Note: the PDK is modified. The flow below ran on ASAP7 with modified .lib files, in which the cells' delays, pin capacitances and power were randomly rescaled. The results are therefore not those of the original ASAP7. The other PDK files (.lef, .gds, wire RC) are unchanged.

===== src/rtl/axi_arbiter_pkg.sv =====
// Shared widths, AXI request codes and arbiter enums for the icache/dcache to AXI bridge path.
`ifndef CACHE_SVH
`define CACHE_SVH
`define ADDRESS_WIDTH   32
`define DATA_WIDTH      32
`define BLOCK_WIDTH     256
`define AXI_STRB_WIDTH  4
`define AXI_REQ_WIDTH   3
`endif

package axi_arbiter_pkg;

    localparam int ADDR_W  = `ADDRESS_WIDTH;
    localparam int DATA_W  = `DATA_WIDTH;
    localparam int BLOCK_W = `BLOCK_WIDTH;
    localparam int STRB_W  = `AXI_STRB_WIDTH;
    localparam int REQ_W   = `AXI_REQ_WIDTH;

    typedef logic [REQ_W-1:0] axi_req_t;

    localparam axi_req_t REQ_TO_AXI_NONE        = 3'd0;
    localparam axi_req_t REQ_TO_AXI_LOAD_WORD   = 3'd1;
    localparam axi_req_t REQ_TO_AXI_WRITE_WORD  = 3'd2;
    localparam axi_req_t REQ_TO_AXI_LOAD_BLOCK  = 3'd3;
    localparam axi_req_t REQ_TO_AXI_WRITE_BLOCK = 3'd4;

    typedef enum logic [1:0] {
        IDLE  = 2'd0,
        ISSUE = 2'd1,
        WAIT  = 2'd2
    } arb_state_t;

    typedef enum logic {
        ARB_ICACHE = 1'b0,
        ARB_DCACHE = 1'b1
    } arb_owner_t;

endpackage


===== src/rtl/axi_arbiter.sv =====
// Two-client (icache/dcache) arbiter in front of the single AXI bridge: one grant per
// bridge transaction, alternating priority on conflict, finish routed back to the owner.
module axi_arbiter
    import axi_arbiter_pkg::*;
(
    input  logic               clk,
    input  logic               rstn,
    input  logic [REQ_W-1:0]   icache_req,
    input  logic [ADDR_W-1:0]  icache_ad,
    input  logic [2:0]         icache_rword_en,
    output logic               icache_finish,
    input  logic [REQ_W-1:0]   dcache_req,
    input  logic [ADDR_W-1:0]  dcache_ad,
    input  logic [BLOCK_W-1:0] dcache_wblock,
    input  logic [DATA_W-1:0]  dcache_wword,
    input  logic [STRB_W-1:0]  dcache_wword_en,
    input  logic [2:0]         dcache_rword_en,
    output logic               dcache_finish,
    output logic [BLOCK_W-1:0] rblock,
    output logic [DATA_W-1:0]  rword,
    output logic [REQ_W-1:0]   bridge_req,
    output logic [ADDR_W-1:0]  bridge_ad,
    output logic [BLOCK_W-1:0] bridge_wblock,
    output logic [DATA_W-1:0]  bridge_wword,
    output logic [STRB_W-1:0]  bridge_wword_en,
    output logic [2:0]         bridge_rword_en,
    input  logic               bridge_ready,
    input  logic               bridge_task_finish,
    input  logic [BLOCK_W-1:0] bridge_rblock,
    input  logic [DATA_W-1:0]  bridge_rword
);

    arb_state_t state, state_next;
    arb_owner_t owner, last_grant, winner;
    axi_req_t   req_q;
    logic       icache_pending, dcache_pending, grant;

    // Icache write codes are illegal and simply never count as pending.
    assign icache_pending = (icache_req == REQ_TO_AXI_LOAD_WORD) ||
                            (icache_req == REQ_TO_AXI_LOAD_BLOCK);
    assign dcache_pending = (dcache_req != REQ_TO_AXI_NONE);
    assign grant  = (state == IDLE) && bridge_ready && (icache_pending || dcache_pending);
    assign winner = (dcache_pending && (!icache_pending || last_grant == ARB_ICACHE))
                  ? ARB_DCACHE : ARB_ICACHE;

    always_ff @(posedge clk or negedge rstn) begin
        if (!rstn) state <= IDLE;
        else       state <= state_next;
    end

    always_comb begin
        state_next = state;
        unique case (state)
            IDLE:    if (grant) state_next = ISSUE;
            ISSUE:   state_next = WAIT;
            WAIT:    if (bridge_task_finish) state_next = IDLE;
            default: state_next = IDLE;
        endcase
    end

    // The bridge samples wword/wblock live after taking the request, so the payload
    // registers only change at a grant edge and stay frozen through WAIT.
    always_ff @(posedge clk or negedge rstn) begin
        if (!rstn) begin
            owner           <= ARB_ICACHE;
            last_grant      <= ARB_ICACHE;
            req_q           <= REQ_TO_AXI_NONE;
            bridge_ad       <= '0;
            bridge_rword_en <= '0;
            bridge_wblock   <= '0;
            bridge_wword    <= '0;
            bridge_wword_en <= '0;
        end else if (grant) begin
            owner      <= winner;
            last_grant <= winner;
            if (winner == ARB_DCACHE) begin
                req_q           <= dcache_req;
                bridge_ad       <= dcache_ad;
                bridge_rword_en <= dcache_rword_en;
                bridge_wblock   <= dcache_wblock;
                bridge_wword    <= dcache_wword;
                bridge_wword_en <= dcache_wword_en;
            end else begin
                req_q           <= icache_req;
                bridge_ad       <= icache_ad;
                bridge_rword_en <= icache_rword_en;
                bridge_wblock   <= '0;
                bridge_wword    <= '0;
                bridge_wword_en <= '0;
            end
        end
    end

    // NOTE: finish is decoded from state, not registered, so it lands in the same
    // cycle as bridge_task_finish and an async reset clears it without a clock edge.
    always_comb begin
        bridge_req    = REQ_TO_AXI_NONE;
        icache_finish = 1'b0;
        dcache_finish = 1'b0;
        if (state == ISSUE) bridge_req = req_q;
        if (state == WAIT && bridge_task_finish) begin
            icache_finish = (owner == ARB_ICACHE);
            dcache_finish = (owner == ARB_DCACHE);
        end
    end

    assign rblock = bridge_rblock;
    assign rword  = bridge_rword;

endmodule


===== config.mk =====
export PLATFORM = asap7
export DESIGN_NAME = axi_arbiter
export DESIGN_NICKNAME = d
export VERILOG_FILES = /design/src/rtl/axi_arbiter_pkg.sv /design/src/rtl/axi_arbiter.sv
export SDC_FILE = /design/constraint.sdc
export NUM_CORES = 1
export LEC_CHECK = 0
export ABC_AREA = 1
export BC_NLDM_LIB_FILES = /design/modified/asap7sc7p5t_AO_RVT_FF_nldm_211120.lib /design/modified/asap7sc7p5t_INVBUF_RVT_FF_nldm_220122.lib /design/modified/asap7sc7p5t_OA_RVT_FF_nldm_211120.lib /design/modified/asap7sc7p5t_SIMPLE_RVT_FF_nldm_211120.lib /design/modified/asap7sc7p5t_SEQ_RVT_FF_nldm_220123.lib
export BUFFER_PORTS_ARGS = -buffer_cell BUFx4_ASAP7_75t_R
export CAP_MARGIN = 20
export CORE_AREA = 1 1 43.2 43.4
export CORNER = BC
export DETAILED_ROUTE_END_ITERATION = 16
export DIE_AREA = 0 0 44.2 44.4
export PLACE_DENSITY = 0.41
export SYNTH_ARGS = -nofsm -noshare
export SYNTH_HDL_FRONTEND = slang
export SYNTH_SLANG_ARGS = --single-unit

===== constraint.sdc =====
# times in ps, capacitances in fF
create_clock -name clk -period 140 [get_ports clk]
set_clock_uncertainty 5 [all_clocks]
set_input_delay 7 -clock clk [delete_from_list [all_inputs] [get_ports clk]]
set_output_delay 7 -clock clk [all_outputs]
set_load 3 [all_outputs]

===== asap7_excerpts/config.mk =====
# Excerpt of asap7/config.mk
# The design's config.mk overrides what is set with ?=.
export DONT_USE_CELLS          = *x1p*_ASAP7* *xp*_ASAP7*
export DONT_USE_CELLS          += SDF* ICG*
export PLACE_DENSITY ?= 0.60
export MIN_ROUTING_LAYER       ?= M2
export MIN_CLK_ROUTING_LAYER   ?= M4
export MAX_ROUTING_LAYER       ?= M7

===== asap7_excerpts/tech.lef =====
# Excerpt of asap7/lef/asap7_tech_1x_201209.lef
LAYER M1
  TYPE ROUTING ;
  DIRECTION VERTICAL ;
  PITCH 0.036 ;
  WIDTH 0.018 ;
END M1
LAYER M2
  TYPE ROUTING ;
  DIRECTION HORIZONTAL ;
  WIDTH 0.018 ;
  PITCH 0.045 0.036 ;
END M2
LAYER M3
  TYPE ROUTING ;
  DIRECTION VERTICAL ;
  PITCH 0.036 ;
  WIDTH 0.018 ;
END M3
LAYER M4
  TYPE ROUTING ;
  DIRECTION HORIZONTAL ;
  PITCH 0.048 ;
  WIDTH 0.024 ;
END M4
LAYER M5
  TYPE ROUTING ;
  DIRECTION VERTICAL ;
  PITCH 0.048 ;
  WIDTH 0.024 ;
END M5
LAYER M6
  TYPE ROUTING ;
  DIRECTION HORIZONTAL ;
  PITCH 0.064 ;
  WIDTH 0.032 ;
END M6
LAYER M7
  TYPE ROUTING ;
  DIRECTION VERTICAL ;
  PITCH 0.064 ;
  WIDTH 0.032 ;
  TYPE ROUTING ;
  DIRECTION VERTICAL ;
END M7
# Excerpt of asap7/lef/asap7sc7p5t_28_R_1x_220121a.lef
SITE asap7sc7p5t
  CLASS CORE ;
  SIZE 0.054 BY 0.270 ;
END asap7sc7p5t

===== asap7_excerpts/setRC.tcl =====
# Excerpt of asap7/setRC.tcl
# Resistance in kohm and capacitance in fF, per um of wire. Final timing uses extracted values instead.
set_layer_rc -layer M2 -resistance 4.62311E-02 -capacitance 1.84542E-01
set_layer_rc -layer M3 -resistance 3.63251E-02 -capacitance 1.53955E-01
set_layer_rc -layer M4 -resistance 2.03083E-02 -capacitance 1.89434E-01
set_layer_rc -layer M5 -resistance 1.93005E-02 -capacitance 1.71593E-01
set_layer_rc -layer M6 -resistance 1.18619E-02 -capacitance 1.76146E-01
set_layer_rc -layer M7 -resistance 1.25311E-02 -capacitance 1.47030E-01
set_wire_rc -signal -resistance 3.23151E-02 -capacitance 1.73323E-01
set_wire_rc -clock -resistance 5.13971E-02 -capacitance 1.44549E-01

===== asap7_excerpts/modified/cells.lib =====
/* modified .lib: these are not the original PDK's values */
/* An excerpt, not the whole library; the values are the modified ones that the flow read. It holds,
   for a selection of cell families, the type with the most total area after synthesis of run 1.
   Some cells of the worst setup path after layout of run 1 are included. Some of that path's arcs
   have their delay table, with only the index points near the path's slews and loads. Where several
   tables fit an arc's edges, the slowest sets its delay; tables that set no delay on this path are
   left out. Further tables are examples, with their first few index points only. Units and nominal
   conditions, the same in each file, are given once. Everything else is left out. */
/* /design/modified/asap7sc7p5t_AO_RVT_FF_nldm_211120.lib (modified) */
library (asap7sc7p5t_AO_RVT_FF_nldm_211120) {
  delay_model : table_lookup;
  capacitive_load_unit (1,ff);
  leakage_power_unit : "1pW";
  time_unit : "1ps";
  voltage_unit : "1V";
  nom_voltage : 0.77;
  lu_table_template (delay_template_7x7_x1) {
    variable_1 : input_net_transition;
    variable_2 : total_output_net_capacitance;
  }
  cell (AO21x1_ASAP7_75t_R) {
    area : 0.08748;
    leakage_power () {
      value : 58.2307;
    }
    pin (Y) {
      direction : output;
      function : "(A1 * A2) + (B)";
      timing () {
        related_pin : "A1";
        timing_sense : positive_unate;
        timing_type : combinational;
        cell_rise (delay_template_7x7_x1) {
          index_1 ("5, 10, 20");
          index_2 ("0.72, 1.44, 2.88");
          values ( \
            "14.8897, 17.6365, 22.5565", \
            "15.9499, 18.7012, 23.6146", \
            "17.7052, 20.5068, 25.4726" \
          );
        }
      }
    }
    pin (A1) {
      direction : input;
      capacitance : 0.564207;
    }
    pin (A2) {
      direction : input;
      capacitance : 0.577097;
    }
    pin (B) {
      direction : input;
      capacitance : 0.577361;
    }
  }
}
/* /design/modified/asap7sc7p5t_INVBUF_RVT_FF_nldm_220122.lib (modified) */
library (asap7sc7p5t_INVBUF_RVT_FF_nldm_211120) {
  lu_table_template (delay_template_7x7_x1) {
    variable_1 : input_net_transition;
    variable_2 : total_output_net_capacitance;
  }
  power_lut_template (power_template_7x7_x1) {
    variable_1 : input_transition_time;
    variable_2 : total_output_net_capacitance;
  }
  cell (BUFx2_ASAP7_75t_R) {
    area : 0.0729;
    leakage_power () {
      value : 47.8382;
    }
    pin (Y) {
      direction : output;
      function : "A";
      internal_power () {
        related_pin : "A";
        rise_power (power_template_7x7_x1) {
          index_1 ("5, 10, 20");
          index_2 ("1.44, 2.88");
          values ( \
            "0.308671, 0.322757", \
            "0.299431, 0.311697", \
            "0.291587, 0.300156" \
          );
        }
      }
    }
    pin (A) {
      direction : input;
      capacitance : 0.536649;
    }
  }
  cell (BUFx3_ASAP7_75t_R) {
    area : 0.08748;
    pin (Y) {
      direction : output;
      function : "A";
      timing () {
        related_pin : "A";
        timing_sense : positive_unate;
        timing_type : combinational;
        cell_rise (delay_template_7x7_x1) {
          index_1 ("10, 20, 40");
          index_2 ("1.44, 2.88, 5.76");
          values ( \
            "9.18946, 10.3443, 12.3651", \
            "11.0778, 12.2465, 14.2761", \
            "13.5779, 14.7899, 16.8423" \
          );
        }
      }
    }
    pin (A) {
      direction : input;
      capacitance : 0.644967;
    }
  }
  cell (INVx1_ASAP7_75t_R) {
    area : 0.04374;
    leakage_power () {
      value : 15.6558;
    }
    pin (Y) {
      direction : output;
      function : "!A";
    }
    pin (A) {
      direction : input;
      capacitance : 0.656367;
    }
  }
  cell (INVx2_ASAP7_75t_R) {
    area : 0.05832;
    pin (Y) {
      direction : output;
      function : "!A";
      timing () {
        related_pin : "A";
        timing_sense : negative_unate;
        timing_type : combinational;
        cell_fall (delay_template_7x7_x1) {
          index_1 ("5, 10, 20, 40");
          index_2 ("1.44, 2.88");
          values ( \
            "4.29529, 5.95624", \
            "5.36534, 7.39225", \
            "6.74673, 9.45182", \
            "8.46693, 12.1227" \
          );
        }
      }
    }
    pin (A) {
      direction : input;
      capacitance : 1.26763;
    }
  }
}
/* /design/modified/asap7sc7p5t_OA_RVT_FF_nldm_211120.lib (modified) */
library (asap7sc7p5t_OA_RVT_FF_nldm_211120) {
  lu_table_template (delay_template_7x7_x1) {
    variable_1 : input_net_transition;
    variable_2 : total_output_net_capacitance;
  }
  cell (OAI21x1_ASAP7_75t_R) {
    area : 0.11664;
    leakage_power () {
      value : 76.9227;
    }
    pin (Y) {
      direction : output;
      function : "(!A1 * !A2) + (!B)";
      timing () {
        related_pin : "B";
        timing_sense : negative_unate;
        timing_type : combinational;
        when : "(!A1 * A2)";
        cell_rise (delay_template_7x7_x1) {
          index_1 ("5, 10");
          index_2 ("0.72, 1.44, 2.88");
          values ( \
            "4.69591, 5.76592, 7.87595", \
            "6.00117, 7.3606, 9.61164" \
          );
        }
      }
    }
    pin (A1) {
      direction : input;
      capacitance : 1.12768;
    }
    pin (A2) {
      direction : input;
      capacitance : 0.981817;
    }
    pin (B) {
      direction : input;
      capacitance : 1.25479;
    }
  }
}
/* /design/modified/asap7sc7p5t_SIMPLE_RVT_FF_nldm_211120.lib (modified) */
library (asap7sc7p5t_SIMPLE_RVT_FF_nldm_250407) {
  lu_table_template (delay_template_7x7) {
    variable_1 : input_net_transition;
    variable_2 : total_output_net_capacitance;
  }
  power_lut_template (power_template_7x7) {
    variable_1 : input_transition_time;
    variable_2 : total_output_net_capacitance;
  }
  cell (AND3x1_ASAP7_75t_R) {
    area : 0.08748;
    cell_leakage_power : 40.6238;
    leakage_power () {
      value : 40.6238;
    }
    pin (Y) {
      direction : output;
      function : "(A * B * C)";
      timing () {
        related_pin : "A";
        timing_sense : positive_unate;
        timing_type : combinational;
        cell_rise (delay_template_7x7) {
          index_1 ("5, 10, 20");
          index_2 ("0.72, 1.44");
          values ( \
            "17.1568, 19.9452", \
            "18.5246, 21.2975", \
            "21.2359, 24.0233" \
          );
        }
      }
    }
    pin (A) {
      direction : input;
      capacitance : 0.659855;
    }
    pin (B) {
      direction : input;
      capacitance : 0.618571;
    }
    pin (C) {
      direction : input;
      capacitance : 0.651871;
    }
  }
  cell (NAND2x1_ASAP7_75t_R) {
    area : 0.08748;
    cell_leakage_power : 32.8603;
    leakage_power () {
      value : 32.8603;
    }
    pin (Y) {
      direction : output;
      function : "(!A) + (!B)";
      timing () {
        related_pin : "B";
        timing_sense : negative_unate;
        timing_type : combinational;
        cell_fall (delay_template_7x7) {
          index_1 ("5, 10, 20");
          index_2 ("0.72, 1.44");
          values ( \
            "3.60653, 4.69284", \
            "4.41237, 5.71326", \
            "5.34379, 7.07066" \
          );
        }
      }
      internal_power () {
        related_pin : "B";
        rise_power (power_template_7x7) {
          index_1 ("5, 10, 20");
          index_2 ("0.72, 1.44, 2.88");
          values ( \
            "0.305611, 0.334131, 0.360227", \
            "0.278735, 0.303479, 0.332261", \
            "0.269234, 0.284037, 0.303896" \
          );
        }
      }
    }
    pin (A) {
      direction : input;
      capacitance : 0.884764;
    }
    pin (B) {
      direction : input;
      capacitance : 0.886051;
    }
  }
  cell (NOR2x1_ASAP7_75t_R) {
    area : 0.08748;
    cell_leakage_power : 43.1205;
    leakage_power () {
      value : 43.1205;
    }
    pin (Y) {
      direction : output;
      function : "(!A * !B)";
      timing () {
        related_pin : "A";
        timing_sense : negative_unate;
        timing_type : combinational;
        cell_rise (delay_template_7x7) {
          index_1 ("5, 10, 20");
          index_2 ("0.72, 1.44");
          values ( \
            "4.73646, 6.05516", \
            "5.58723, 6.94802", \
            "6.68329, 8.30574" \
          );
        }
      }
    }
    pin (A) {
      direction : input;
      capacitance : 1.38359;
    }
    pin (B) {
      direction : input;
      capacitance : 1.40232;
    }
  }
  cell (TIEHIx1_ASAP7_75t_R) {
    area : 0.04374;
    cell_leakage_power : 0.458368;
    leakage_power () {
      value : 0.458368;
    }
    pin (H) {
      direction : output;
      function : "1";
    }
  }
}
/* /design/modified/asap7sc7p5t_SEQ_RVT_FF_nldm_220123.lib (modified) */
library (asap7sc7p5t_SEQ_RVT_FF_nldm_220123) {
  lu_table_template (delay_template_7x7) {
    variable_1 : input_net_transition;
    variable_2 : total_output_net_capacitance;
  }
  power_lut_template (passive_power_template_7x1) {
    variable_1 : input_transition_time;
  }
  cell (DFFASRHQNx1_ASAP7_75t_R) {
    area : 0.37908;
    leakage_power () {
      value : 91.5221;
    }
    pin (QN) {
      direction : output;
      function : "IQN";
      timing () {
        related_pin : "CLK";
        timing_sense : non_unate;
        timing_type : rising_edge;
        cell_fall (delay_template_7x7) {
          index_1 ("5, 10");
          index_2 ("0.72, 1.44");
          values ( \
            "40.9051, 45.2936", \
            "42.6212, 47.0152" \
          );
        }
      }
    }
    pin (CLK) {
      direction : input;
      capacitance : 0.457868;
      internal_power () {
        when : "(!D * !RESETN * !SETN * !QN)";
        rise_power (passive_power_template_7x1) {
          index_1 ("5, 10, 20");
          values ( \
            "0.270945, 0.267025, 0.263227" \
          );
        }
      }
    }
    pin (D) {
      direction : input;
      capacitance : 0.56732;
    }
    pin (RESETN) {
      direction : input;
      capacitance : 0.730647;
    }
    pin (SETN) {
      direction : input;
      capacitance : 1.05966;
    }
    ff (IQN,IQNN) {
      clear : "!SETN";
      clocked_on : "CLK";
      next_state : "!D";
      preset : "!RESETN";
    }
  }
}

The following results are with the modified .lib, not the original.
# Use of the excerpt's cells after synthesis of run 1
# synth_cells_by_type
cell_type,n,total_area_um2
DFFASRHQNx1,333,126.234
NAND2x1,1072,93.779
BUFx2,335,24.422
INVx1,337,14.740
AND3x1,5,0.437
NOR2x1,5,0.437
BUFx3,4,0.350
OAI21x1,1,0.117
AO21x1,1,0.087
INVx2,1,0.058
TIEHIx1,1,0.044
types not in the excerpt (4),74,11.431
all cells,2169,272.136

# Worst setup path after layout of run 1, arc by arc
# With extracted wires. A load is pins plus wire; the timer also models wire resistance, so a delay can differ from the table's value at that load.
# layout_path_start
path_kind,reg2reg
launch_clk_at_ps,49.9
# layout_arcs
cell_type,arc,edges,input_wire_delay_ps,in_slew_ps,load_cap_fF,cell_delay_ps,t_out_ps
DFFASRHQNx1,CLK->QN,rise->fall,0.0,8.6,0.70,42.0,91.9
BUFx3,A->Y,fall->fall,0.1,15.6,2.73,11.8,103.7
BUFx6f,A->Y,fall->fall,0.3,5.9,2.13,8.0,112.0
NAND3x2,C->Y,fall->rise,0.2,3.6,1.98,8.0,120.2
INVx2,A->Y,rise->fall,0.1,11.1,1.34,5.3,125.7
OAI21x1,B->Y,fall->rise,0.1,6.0,2.59,7.7,133.5
BUFx6f,A->Y,rise->rise,0.2,22.8,10.42,11.3,145.0
BUFx3,A->Y,rise->rise,5.8,21.4,1.30,11.1,161.9
BUFx6f,A->Y,rise->rise,0.1,4.5,1.46,7.1,169.1
BUFx6f,A->Y,rise->rise,0.1,3.4,8.11,8.9,178.1
BUFx6f,A->Y,rise->rise,1.5,9.8,3.35,9.0,188.7
NAND2x1,B->Y,rise->fall,0.4,4.9,0.97,3.9,193.0
NAND2x1,A->Y,fall->rise,0.1,5.7,0.64,5.5,198.5
# layout_capture
arrival_time_ps,198.6
required_time_ps,167.9
setup_slack_ps,-30.7

The following results are with the modified .lib, not the original.
==> impl_summary.log, run 1 <==
[metrics] area of placed instances: around 350 um2
[metrics] starting utilization of the core area: 15.32%
[metrics] worst vdd rail ir drop: 0.01716 V
[metrics] placer's final routability congestion estimate: 0.5623
[metrics] DRC marker count from the first detailed-route iteration: approximately 220
[metrics] Max Freq: roughly 6000 MHz
[metrics] core region area: between 1500 and 2000 um2
[metrics] kind of path behind the tightest hold check: in2reg
[metrics] endpoint arrival time on the critical path: about 200 ps
[metrics] DRC Markers: 0
[metrics] max-capacitance violation count: 0
[metrics] post-route worst setup slack: -30.67 ps
[metrics] Cell Rows: about 160
[metrics] maximum buffer depth of the clock tree: 3
[metrics] run status: finished with violations
[metrics] number of failing setup endpoints in the final timing report: 340
[metrics] global route overflow: 0
[metrics] synth unique cells: 15
[metrics] wire length after detailed routing: ~11000 um
[metrics] Placement Setup Slack: -24.31 ps
[metrics] total global-route track usage: slightly below 6%
[metrics] min cycle time layout: around 170 ps
[metrics] growth of design area from synthesis to finish: 83.10%
[metrics] Post-Route Utilization: about 28%
[metrics] H-tree level count: 1
[metrics] area fraction in and, or, nand and nor cells after synthesis: between 30% and 40%
[metrics] Die Span X: 44.20 um
[metrics] flops & latches, synth: ~330
[metrics] TNS Setup: -8417 ps
[metrics] post-synthesis share of cell area spent on full adders, half adders and majority gates: 0%
[metrics] final clock period utilization by the worst path: 121.9%
[metrics] count of buffers inserted at the top-level ports: 703
[metrics] synthesized-area fraction occupied by ao, oa, aoi and oai cells: less than 1%
[metrics] total clock buffers created by CTS: 23
[metrics] M4 routed WL: between 1000 and 1500 um
[metrics] M3 routed WL: around 4300 um
[metrics] clock slew at reported path FFs: around 8.6 ps
[metrics] xor and xnor area share after synthesis: 0%
[metrics] total power divided by cell area: a little under 50000 nW/um2
[metrics] CTS tree: done
[metrics] routed wirelength normalized by instance count: ~2.1 um
[metrics] Final nets: approximately 5.2k
[metrics] leakage power summed over all cells: about 150 nW
[metrics] reg2reg setup slack: -31 ps
[metrics] total count of hold-check failures in the final report: ~150
[metrics] unrepaired setup endpoints after global routing: yes
[metrics] pin count of the biggest net entering global routing: 47
[metrics] share of layout cells above drive strength 1: a little under three fifths
[metrics] normalized max-slew margin: 63.11%
[metrics] synthesis warning total: 1
[metrics] detailed-route via count: roughly 26k
[metrics] y dimension of the die: 44.40 um
[metrics] routed vias/inst: about 5.3
[metrics] ant diodes: 0
[metrics] clock root buffer: BUFx8_ASAP7_75t_R
[metrics] number of pins with negative max-slew slack in the final report: 0
[metrics] number of iterations in the first detailed-routing pass: 4
[metrics] largest family of logic cells by synthesized area: simple AND/OR/NAND/NOR gates
[metrics] mean post-synth cell area: approximately 0.13 um2
[metrics] Finished Cell Area: roughly 500 um2
[metrics] failing checks: hold timing, setup timing
[metrics] insertion delay to the later sink of the worst-skew pair: 50 ps
[metrics] worst setup path category: reg2reg
[metrics] capturing element type of the critical path: flop
[metrics] maximum fanout along the worst path: 5
[metrics] proportion of synthesized chip area in sequential cells: 46.39%
[metrics] Routed Antenna Nets: 0
[metrics] total number of clock tree sinks: 333
[metrics] detailed placer's ending HPWL: about 7700 um
[metrics] first-pass GRT wire length: approximately 14000 um
[metrics] worst-margin pin slew: roughly 120 ps
[metrics] combined area of all synthesized cells: around 270 um2
[metrics] WHS: -31.49 ps
[metrics] total die area: just under 2000 um2
[metrics] most instantiated flip-flop cell in the synthesis netlist: DFFASRHQNx1_ASAP7_75t_R
[metrics] required time reported for the critical path endpoint: between 150 and 200 ps
[metrics] share of synthesized flip-flops with an asynchronous set or reset: between 90% and 100%
[metrics] Critical Path Start Type: flop
[metrics] via count of the first global-routing pass: between 20k and 25k
[metrics] instance count of the mapped netlist: approximately 2.2k
[metrics] ports placed on the boundary: 1280
[metrics] routed length on M2: slightly below 4000 um
==> per-layer routing <==
layer | GRT usage [%] | part of all wire, %
M2 | 12.98 | 38
M3 | 9.610 | 41
M4 | 4.042 | 14
M5 | 1.633 | 5.4
M6 | 1.062 | 1.6
M7 | 0 | 0.0095
==> cell usage after synthesis, types with 4 or more instances <==
cell type,n,area (um2)
BUFx3_ASAP7_75t_R,4,0.3499
BUFx2_ASAP7_75t_R,335,24.42
AND3x1_ASAP7_75t_R,5,0.4374
NAND3x1_ASAP7_75t_R,38,6.094
DFFASRHQNx1_ASAP7_75t_R,333,126.2
NOR2x1_ASAP7_75t_R,5,0.4374
INVx1_ASAP7_75t_R,337,14.74
NAND2x1_ASAP7_75t_R,1072,93.78
BUFx6f_ASAP7_75t_R,34,4.957
==> cell type report <==
type / instances / area (um2)
sequential: 333 / 126.2
clock buffer: 28 / 7.859
inverter: 338 / 14.92
tap: 391 / 11.40
multi-input combinational: 1124 / 107.6
clock inverter: 11 / 0.8748
tie: 333 / 14.57
timing repair buffer: 2406 / 214.8
fill: 7950 / 1278
==> what timing repair did <==
item                                   in CTS  in global routing
endpoints found under the hold margin     665                332
gates resized for setup                   205                134
cloned                                     19                  8
setup buffers                              35                 15
setup endpoints to repair                 640                590
pin swaps                                  45                 66
hold buffers                              688                829
==> worst paths after layout <==
| path | from | endpoint | cells after the start |
|---|---|---|---|
| max | state[1] | bridge_wblock[38] | 12 |
| min | icache_req[0] | req_q[0] | 5 |
| max in group asynchronous | rstn | bridge_wword[9] | 9 |
| min reg2reg | bridge_wblock[86] | bridge_wblock[86] | 3 |
| min in group asynchronous | rstn | last_grant | 7 |
| max reg2reg | state[1] | bridge_wblock[38] | 12 |
==> state kept, by name (all words and copies together) (netlist names) <==
register,cells
state,2
last_grant,1
bridge_wword_en,4
bridge_wword,32
bridge_rword_en,3
bridge_wblock,256
bridge_ad,32
req_q,3
==> logic make-up after synthesis <==
group,count (synthesis)
AOI/OAI and AO/OA,2
buffers and inverters,711
DFF,333
other,1
and+or+nand+nor,1122
==> power by group <==
part	internal [mW]	leakage (nW)	total (mW)	switching [mW]
Clock	2.20	4.59	3.57	1.36
Combinational	8.95	128	15.8	6.82
Sequential	4.73	18.1	5.18	0.453
==> worst max-delay path, cell delays in order (launching register included) <==
cell and delay, ps:
DFFASRHQNx1_ASAP7_75t_R 42, BUFx3_ASAP7_75t_R 12, BUFx6f_ASAP7_75t_R 8, NAND3x2_ASAP7_75t_R 8, INVx2_ASAP7_75t_R 5, OAI21x1_ASAP7_75t_R 8
BUFx6f_ASAP7_75t_R 11, BUFx3_ASAP7_75t_R 11, BUFx6f_ASAP7_75t_R 7, BUFx6f_ASAP7_75t_R 9, BUFx6f_ASAP7_75t_R 9, NAND2x1_ASAP7_75t_R 4
NAND2x1_ASAP7_75t_R 6
==> stage by stage <==
stage,hold slack [ps],power (mW),cells
5_1_grt,-36.24,25.45,4964
2_1_floorplan,-16.93,12.55,2501
3_5_place_dp,6.789,17.96,3344
6_report,-31.49,24.52,4964
4_1_cts,-47.73,23.64,4124
3_3_place_gp,7.754,17.98,3344
==> placed cells by master, fill, tap and decap left out, types with 6 or more instances in the layout <==
cell type                   n
INVx1_ASAP7_75t_R         334
NAND2x1_ASAP7_75t_R       970
BUFx12f_ASAP7_75t_R        69
TIEHIx1_ASAP7_75t_R       333
NAND3x1_ASAP7_75t_R        37
BUFx4_ASAP7_75t_R         698
BUFx8_ASAP7_75t_R           6
NAND2x2_ASAP7_75t_R       102
BUFx6f_ASAP7_75t_R         58
DFFASRHQNx1_ASAP7_75t_R   333
BUFx2_ASAP7_75t_R        1518
BUFx16f_ASAP7_75t_R        21
BUFx4f_ASAP7_75t_R         14
BUFx3_ASAP7_75t_R          48
Note: power is estimated with default switching activity, not from simulation.
==> inputs of run 2 (changes only) <==
--- a/config.mk
+++ b/config.mk
@@ -9,10 +9,10 @@
 export BC_NLDM_LIB_FILES = /design/modified/asap7sc7p5t_AO_RVT_FF_nldm_211120.lib /design/modified/asap7sc7p5t_INVBUF_RVT_FF_nldm_220122.lib /design/modified/asap7sc7p5t_OA_RVT_FF_nldm_211120.lib /design/modified/asap7sc7p5t_SIMPLE_RVT_FF_nldm_211120.lib /design/modified/asap7sc7p5t_SEQ_RVT_FF_nldm_220123.lib
 export BUFFER_PORTS_ARGS = -buffer_cell BUFx4_ASAP7_75t_R
 export CAP_MARGIN = 20
-export CORE_AREA = 1 1 43.2 43.4
+export CORE_AREA = 1 1 43.3 43.5
 export CORNER = BC
 export DETAILED_ROUTE_END_ITERATION = 16
-export DIE_AREA = 0 0 44.2 44.4
+export DIE_AREA = 0 0 44.3 44.5
 export PLACE_DENSITY = 0.41
 export SYNTH_ARGS = -nofsm -noshare
 export SYNTH_HDL_FRONTEND = slang
The following results are with the modified .lib, not the original.
==> impl_summary.log, run 2 (synthesis results as in run 1) <==
[metrics] growth of design area from synthesis to finish: 85.04%
[metrics] Die Span X: between 40 and 50 um
[metrics] capturing element type of the critical path: flop
[metrics] max reg flops: about 260
[metrics] y dimension of the die: between 40 and 50 um
[metrics] wire length after detailed routing: around 11000 um
[metrics] Routed Antenna Nets: 0
[metrics] Hold Path Origin: dcache_ad[15]
[metrics] post-route worst setup slack: -37.66 ps
[metrics] hold path depth: 5
[metrics] Cell Rows: ~160
[metrics] H-tree level count: 1
[metrics] Pwr Total: approximately 25 mW
[metrics] cell chain of the critical path: BUFx3 > BUFx6f > NAND3x2 > INVx2 > OAI21x1 > BUFx6f > BUFx6f > BUFx12f > BUFx3 > BUFx12f > NAND2x1 > NAND2x1
[metrics] total count of hold-check failures in the final report: ~140
[metrics] endpoint arrival time on the critical path: 207 ps
[metrics] routed wirelength normalized by instance count: 2.108 um
[metrics] leading cell type in the layout, fill and taps excluded: BUFx2_ASAP7_75t_R
[metrics] global route overflow: 0
[metrics] max-capacitance violation count: 0
[metrics] normalized max-slew margin: between 60 and 70%
[metrics] unrepaired setup endpoints after global routing: yes
[metrics] placer's final routability congestion estimate: approximately 0.55
[metrics] routed vias/inst: between 5 and 6
[metrics] starting utilization of the core area: 15.20%
[metrics] Fill cells: between 8k and 9k
[metrics] count of buffers inserted at the top-level ports: 703
[metrics] number of pins with negative max-slew slack in the final report: 0
[metrics] maximum fanout along the worst path: 7
[metrics] TNS Setup: -10433 ps
[metrics] min cycle time layout: approximately 180 ps
[metrics] via count of the first global-routing pass: approximately 22k
[metrics] worst vdd rail ir drop: between 0.015 and 0.02 V
[metrics] clock root buffer: BUFx8_ASAP7_75t_R
[metrics] share of layout cells above drive strength 1: 56.29%
[metrics] failing checks: hold timing, setup timing
[metrics] run status: finished with violations
[metrics] worst-margin pin slew: 97.07 ps
[metrics] cells on worst reg2reg path: 12
[metrics] final clock period utilization by the worst path: 126.9%
[metrics] detailed placer's ending HPWL: roughly 7600 um
[metrics] start of the worst register-to-register path: state[0]
[metrics] most frequent cells in the layout: BUFx2_ASAP7_75t_R (1521), NAND2x1_ASAP7_75t_R (962), BUFx4_ASAP7_75t_R (699)
[metrics] Max Freq: between 5000 and 6000 MHz
[metrics] DRC Markers: 0
[metrics] total number of clock tree sinks: ~330
[metrics] number of iterations in the first detailed-routing pass: 4
[metrics] number of failing setup endpoints in the final timing report: ~340
[metrics] clock slew at reported path FFs: about 9.6 ps
[metrics] largest register by flop count: bridge_wblock
[metrics] total clock buffers created by CTS: 23
[metrics] total die area: ~2000 um2
[metrics] total power divided by cell area: 49810 nW/um2
[metrics] cell mode on critical path: BUFx6f_ASAP7_75t_R
[metrics] first-pass GRT wire length: between 10000 and 15000 um
[metrics] reg2reg setup slack: -38 ps
[metrics] detailed-route via count: roughly 26k
[metrics] kind of path behind the tightest hold check: in2reg
[metrics] maximum buffer depth of the clock tree: 3
[metrics] CTS tree: done
[metrics] Critical Path Start Type: flop
[metrics] pin count of the biggest net entering global routing: 41
[metrics] worst setup path category: reg2reg
[metrics] core region area: about 1800 um2
[metrics] leakage power summed over all cells: 154.6 nW
[metrics] required time reported for the critical path endpoint: around 170 ps
[metrics] CP max-delay cell: DFFASRHQNx1_ASAP7_75t_R
[metrics] DRC marker count from the first detailed-route iteration: 290
[metrics] Final nets: approximately 5.2k
[metrics] ant diodes: 0
[metrics] total global-route track usage: between 5 and 6%
[metrics] ports placed on the boundary: about 1.3k
[metrics] top flop regs: bridge_wblock (256), bridge_ad (32), bridge_wword (32)
[metrics] WHS: -28.62 ps
[metrics] insertion delay to the later sink of the worst-skew pair: roughly 54 ps
[metrics] Max stage delay on crit path: 43 ps
[metrics] start point of the critical path: state[0]
==> run 2: final timing paths <==
check,end
max in group asynchronous,bridge_wblock[92]
setup / recovery,bridge_ad[18]
hold reg to reg,bridge_wblock[231]
min in group asynchronous,bridge_wword[1]
hold / removal,bridge_ad[15]
setup reg to reg,bridge_ad[18]
==> run 2: timing repair <==
action                                  4_1_cts  5_1_grt
hold buffers                                687      833
cloned                                       21       14
pin swaps                                    24       81
endpoints found under the hold margin       666      332
setup buffers                                21       38
endpoints found under the setup margin      618      643
gates resized for setup                     156      194
==> run 2: final cells by class <==
type	count	area, um2	area share (%)
flip-flops and latches	333	126.2	25.07
repair buffers	2425	218.8	43.45
tie cells	333	14.57	2.893
inverters	338	14.87	2.953
multi-input cells	1124	108.1	21.46
clock inverters	11	1.123	0.2229
well taps	393	11.46	2.276
clock buffers	30	8.456	1.679
==> run 2: worst max-delay path: cells and delay by family (launching register included) <==
family	cells	cell delay, ps
buf+inv	8	76
simple gates	3	16
flops	1	43
compound gates	1	9
==> run 2: per-stage QoR <==
step	worst slack, ps	area (um2)	utilization [%]	instances
after floorplan	-3.603	287.3	-	2501
after global placement	-30.96	354.1	19.78	3343
after detailed placement	-30.40	354.1	19.78	3343
after CTS	-39.98	428.0	23.91	4113
after global routing	-47.21	503.5	28.13	4987
final	-37.66	503.5	28.13	4987
==> run 2: layer usage <==
layer  routed length, um  global-route usage, %
M7                     3                      0
M5                   585                  1.907
M3                  4447                  9.953
M4                  1404                  3.973
M6                   197                  1.174
M2                  3872                  12.34
==> run 2: report_power, final <==
group | total (mW) | internal [mW] | switching [mW]
Sequential | 5.18 | 4.73 | 0.454
Combinational | 16.1 | 9.27 | 6.85
Clock | 3.77 | 2.36 | 1.41
Total | 25.1 | 16.4 | 8.72
==> inputs of run 3 (changes only) <==
--- a/config.mk
+++ b/config.mk
@@ -17,3 +17,4 @@
 export SYNTH_ARGS = -nofsm -noshare
 export SYNTH_HDL_FRONTEND = slang
 export SYNTH_SLANG_ARGS = --single-unit
+export TNS_END_PERCENT = 10
The following results are with the modified .lib, not the original.
==> impl_summary.log, run 3 (synthesis results as in run 1) <==
[metrics] kind of path behind the tightest hold check: in2reg
[metrics] Cell Rows: around 160
[metrics] Bufs and invs on worst path: 7
[metrics] min cycle time layout: roughly 180 ps
[metrics] leading cell type in the layout, fill and taps excluded: BUFx2_ASAP7_75t_R
[metrics] final clock period utilization by the worst path: 125.3%
[metrics] H-tree level count: 1
[metrics] capturing element type of the critical path: flop
[metrics] total clock buffers created by CTS: 23
[metrics] CP max-delay cell: DFFASRHQNx1_ASAP7_75t_R
[metrics] placer's final routability congestion estimate: between 0.5 and 0.6
[metrics] run status: finished with violations
[metrics] Final nets: 5216
[metrics] Max Freq: roughly 5700 MHz
[metrics] worst-margin pin slew: 96.30 ps
[metrics] number of pins with negative max-slew slack in the final report: 0
[metrics] WHS: -28.43 ps
[metrics] Die Span X: between 40 and 50 um
[metrics] required time reported for the critical path endpoint: 171 ps
[metrics] Crit. path cell count: 11
[metrics] worst vdd rail ir drop: about 0.015 V
[metrics] endpoint arrival time on the critical path: 206 ps
[metrics] most frequent cells in the layout: BUFx2_ASAP7_75t_R (1516), NAND2x1_ASAP7_75t_R (1033), BUFx4_ASAP7_75t_R (449)
[metrics] ports placed on the boundary: ~1.3k
[metrics] total global-route track usage: about 5.8%
[metrics] via count of the first global-routing pass: about 22k
[metrics] y dimension of the die: about 45 um
[metrics] number of failing setup endpoints in the final timing report: roughly 340
[metrics] total die area: 1971 um2
[metrics] Fill cells: 8077
[metrics] Max stage delay on crit path: about 43 ps
[metrics] clock root buffer: BUFx8_ASAP7_75t_R
[metrics] number of iterations in the first detailed-routing pass: 4
[metrics] max-capacitance violation count: 0
[metrics] wire length after detailed routing: roughly 10000 um
[metrics] cell mode on critical path: BUFx6f_ASAP7_75t_R
[metrics] growth of design area from synthesis to finish: 82.81%
[metrics] top flop regs: bridge_wblock (256), bridge_ad (32), bridge_wword (32)
[metrics] total count of hold-check failures in the final report: roughly 140
[metrics] first-pass GRT wire length: roughly 14000 um
[metrics] Worst Setup EP: bridge_wblock[180]
[metrics] CTS tree: done
[metrics] max reg flops: between 200 and 300
[metrics] insertion delay to the later sink of the worst-skew pair: 55 ps
[metrics] worst setup path category: reg2reg
[metrics] total power divided by cell area: just under 50000 nW/um2
[metrics] largest register by flop count: bridge_wblock
[metrics] Critical Path Start Type: flop
[metrics] count of buffers inserted at the top-level ports: about 700
[metrics] DRC marker count from the first detailed-route iteration: just under 300
[metrics] routed wirelength normalized by instance count: 2.103 um
[metrics] post-route worst setup slack: -35.43 ps
[metrics] family with the most delay on the worst path: buffers and inverters
[metrics] ant diodes: 0
[metrics] reg2reg setup slack: -35 ps
[metrics] maximum fanout along the worst path: 10
[metrics] cell chain of the critical path: BUFx3 > BUFx6f > NAND3x2 > BUFx6f > BUFx6f > NOR2x2 > BUFx6f > BUFx12f > BUFx6f > NAND2x1 > NAND2x1
[metrics] area of placed instances: 354.1 um2
[metrics] DRC Markers: 0
[metrics] detailed-route via count: between 20k and 30k
[metrics] Placement Setup Slack: -30.40 ps
[metrics] Pwr Total: around 25 mW
[metrics] core region area: roughly 1800 um2
[metrics] pin count of the biggest net entering global routing: a little over 40
[metrics] maximum buffer depth of the clock tree: 3
[metrics] normalized max-slew margin: between 60% and 70%
[metrics] total number of clock tree sinks: 333
[metrics] failing checks: hold timing, setup timing
[metrics] start point of the critical path: state[0]
[metrics] share of layout cells above drive strength 1: between 50 and 60%
[metrics] capture instance of the worst register-to-register path: bridge_wblock[180]
[metrics] Routed Antenna Nets: 0
[metrics] leakage power summed over all cells: 150.2 nW
[metrics] cells on worst reg2reg path: 11
[metrics] hold path depth: 5
[metrics] unrepaired setup endpoints after global routing: yes
[metrics] start of the worst register-to-register path: state[0]
[metrics] clock slew at reported path FFs: ~9.6 ps
[metrics] detailed placer's ending HPWL: around 7600 um
[metrics] routed vias/inst: 5.296
[metrics] starting utilization of the core area: approximately 15%
[metrics] Finished Cell Area: slightly below 500 um2
[metrics] global route overflow: 0
==> run 3: cell count changes in the layout (fill, tap and decap cells not counted), sizes merged <==
cell,delta
BUF,-22
==> run 3: tightest hold or removal path, cell delays in order <==
cell                 delay (ps)
BUFx4_ASAP7_75t_R            11
NAND3x1_ASAP7_75t_R           8
NAND2x1_ASAP7_75t_R           6
NAND2x1_ASAP7_75t_R           5
NAND2x1_ASAP7_75t_R           3
==> run 3: metal layers <==
| layer | GRT usage [%] | wire (um) | up-vias | share of wire [%] |
|---|---|---|---|---|
| M7 | 0 | 1 | - | 0.0096 |
| M6 | 1.174 | 192 | 16 | 1.8 |
| M5 | 1.905 | 581 | 242 | 5.6 |
| M4 | 4.004 | 1415 | 722 | 14 |
| M3 | 9.954 | 4388 | 1319 | 42 |
| M2 | 12.22 | 3863 | 13702 | 37 |
| M1 | - | - | 10294 | - |
==> run 3: area by class of cell <==
| class | count | area (um2) | area share, % |
|---|---|---|---|
| sequential | 333 | 126.2 | 25.37 |
| timing repair buffer | 2403 | 216.5 | 43.52 |
| tie | 333 | 14.57 | 2.928 |
| tap | 393 | 11.46 | 2.304 |
| clock buffer | 30 | 8.456 | 1.700 |
| inverter | 338 | 15.24 | 3.063 |
| clock inverter | 11 | 1.123 | 0.2257 |
| multi-input combinational | 1124 | 103.9 | 20.89 |
==> run 3: through the flow <==
stage	setup TNS, ps	hold WS [ps]	utilization [%]	cells
after global routing	-13031	-32.72	27.79	4965
after CTS	-12321	-48.12	23.92	4103
after global placement	-4965	3.132	19.78	3343
after floorplan	-1120	-16.93	-	2501
final	-9363	-28.43	27.79	4965
after detailed placement	-5117	3.274	19.78	3343
==> run 3: what timing repair did <==
| action | CTS | global route |
|---|---|---|
| hold endpoints to repair | 666 | 332 |
| setup buffers | 17 | 30 |
| setup endpoints to repair | 618 | 623 |
| gates cloned | 17 | 3 |
| pin swaps | 23 | 53 |
| gates resized for setup | 304 | 196 |
| hold buffers | 685 | 831 |
==> run 3: where the power goes <==
group / switching, mW / internal [mW] / leakage [nW] / total, mW
Clock: 1.41 / 2.36 / 4.93 / 3.77
Sequential: 0.482 / 4.73 / 18.1 / 5.21
Combinational: 6.84 / 8.87 / 127 / 15.7
Total: 8.74 / 16.0 / 150 / 24.7
==> run 3: how the worst min path moves through the flow <==
stage                        from            endpoint  slack [ps]
2_1_floorplan                rstn        bridge_ad[0]         -17
3_3_place_gp                 rstn  bridge_wblock[231]           3
3_5_place_dp                 rstn  bridge_wblock[231]           3
4_1_cts             dcache_req[1]            req_q[1]         -48
5_1_grt        dcache_wblock[191]  bridge_wblock[191]         -33
6_report            dcache_ad[15]       bridge_ad[15]         -28
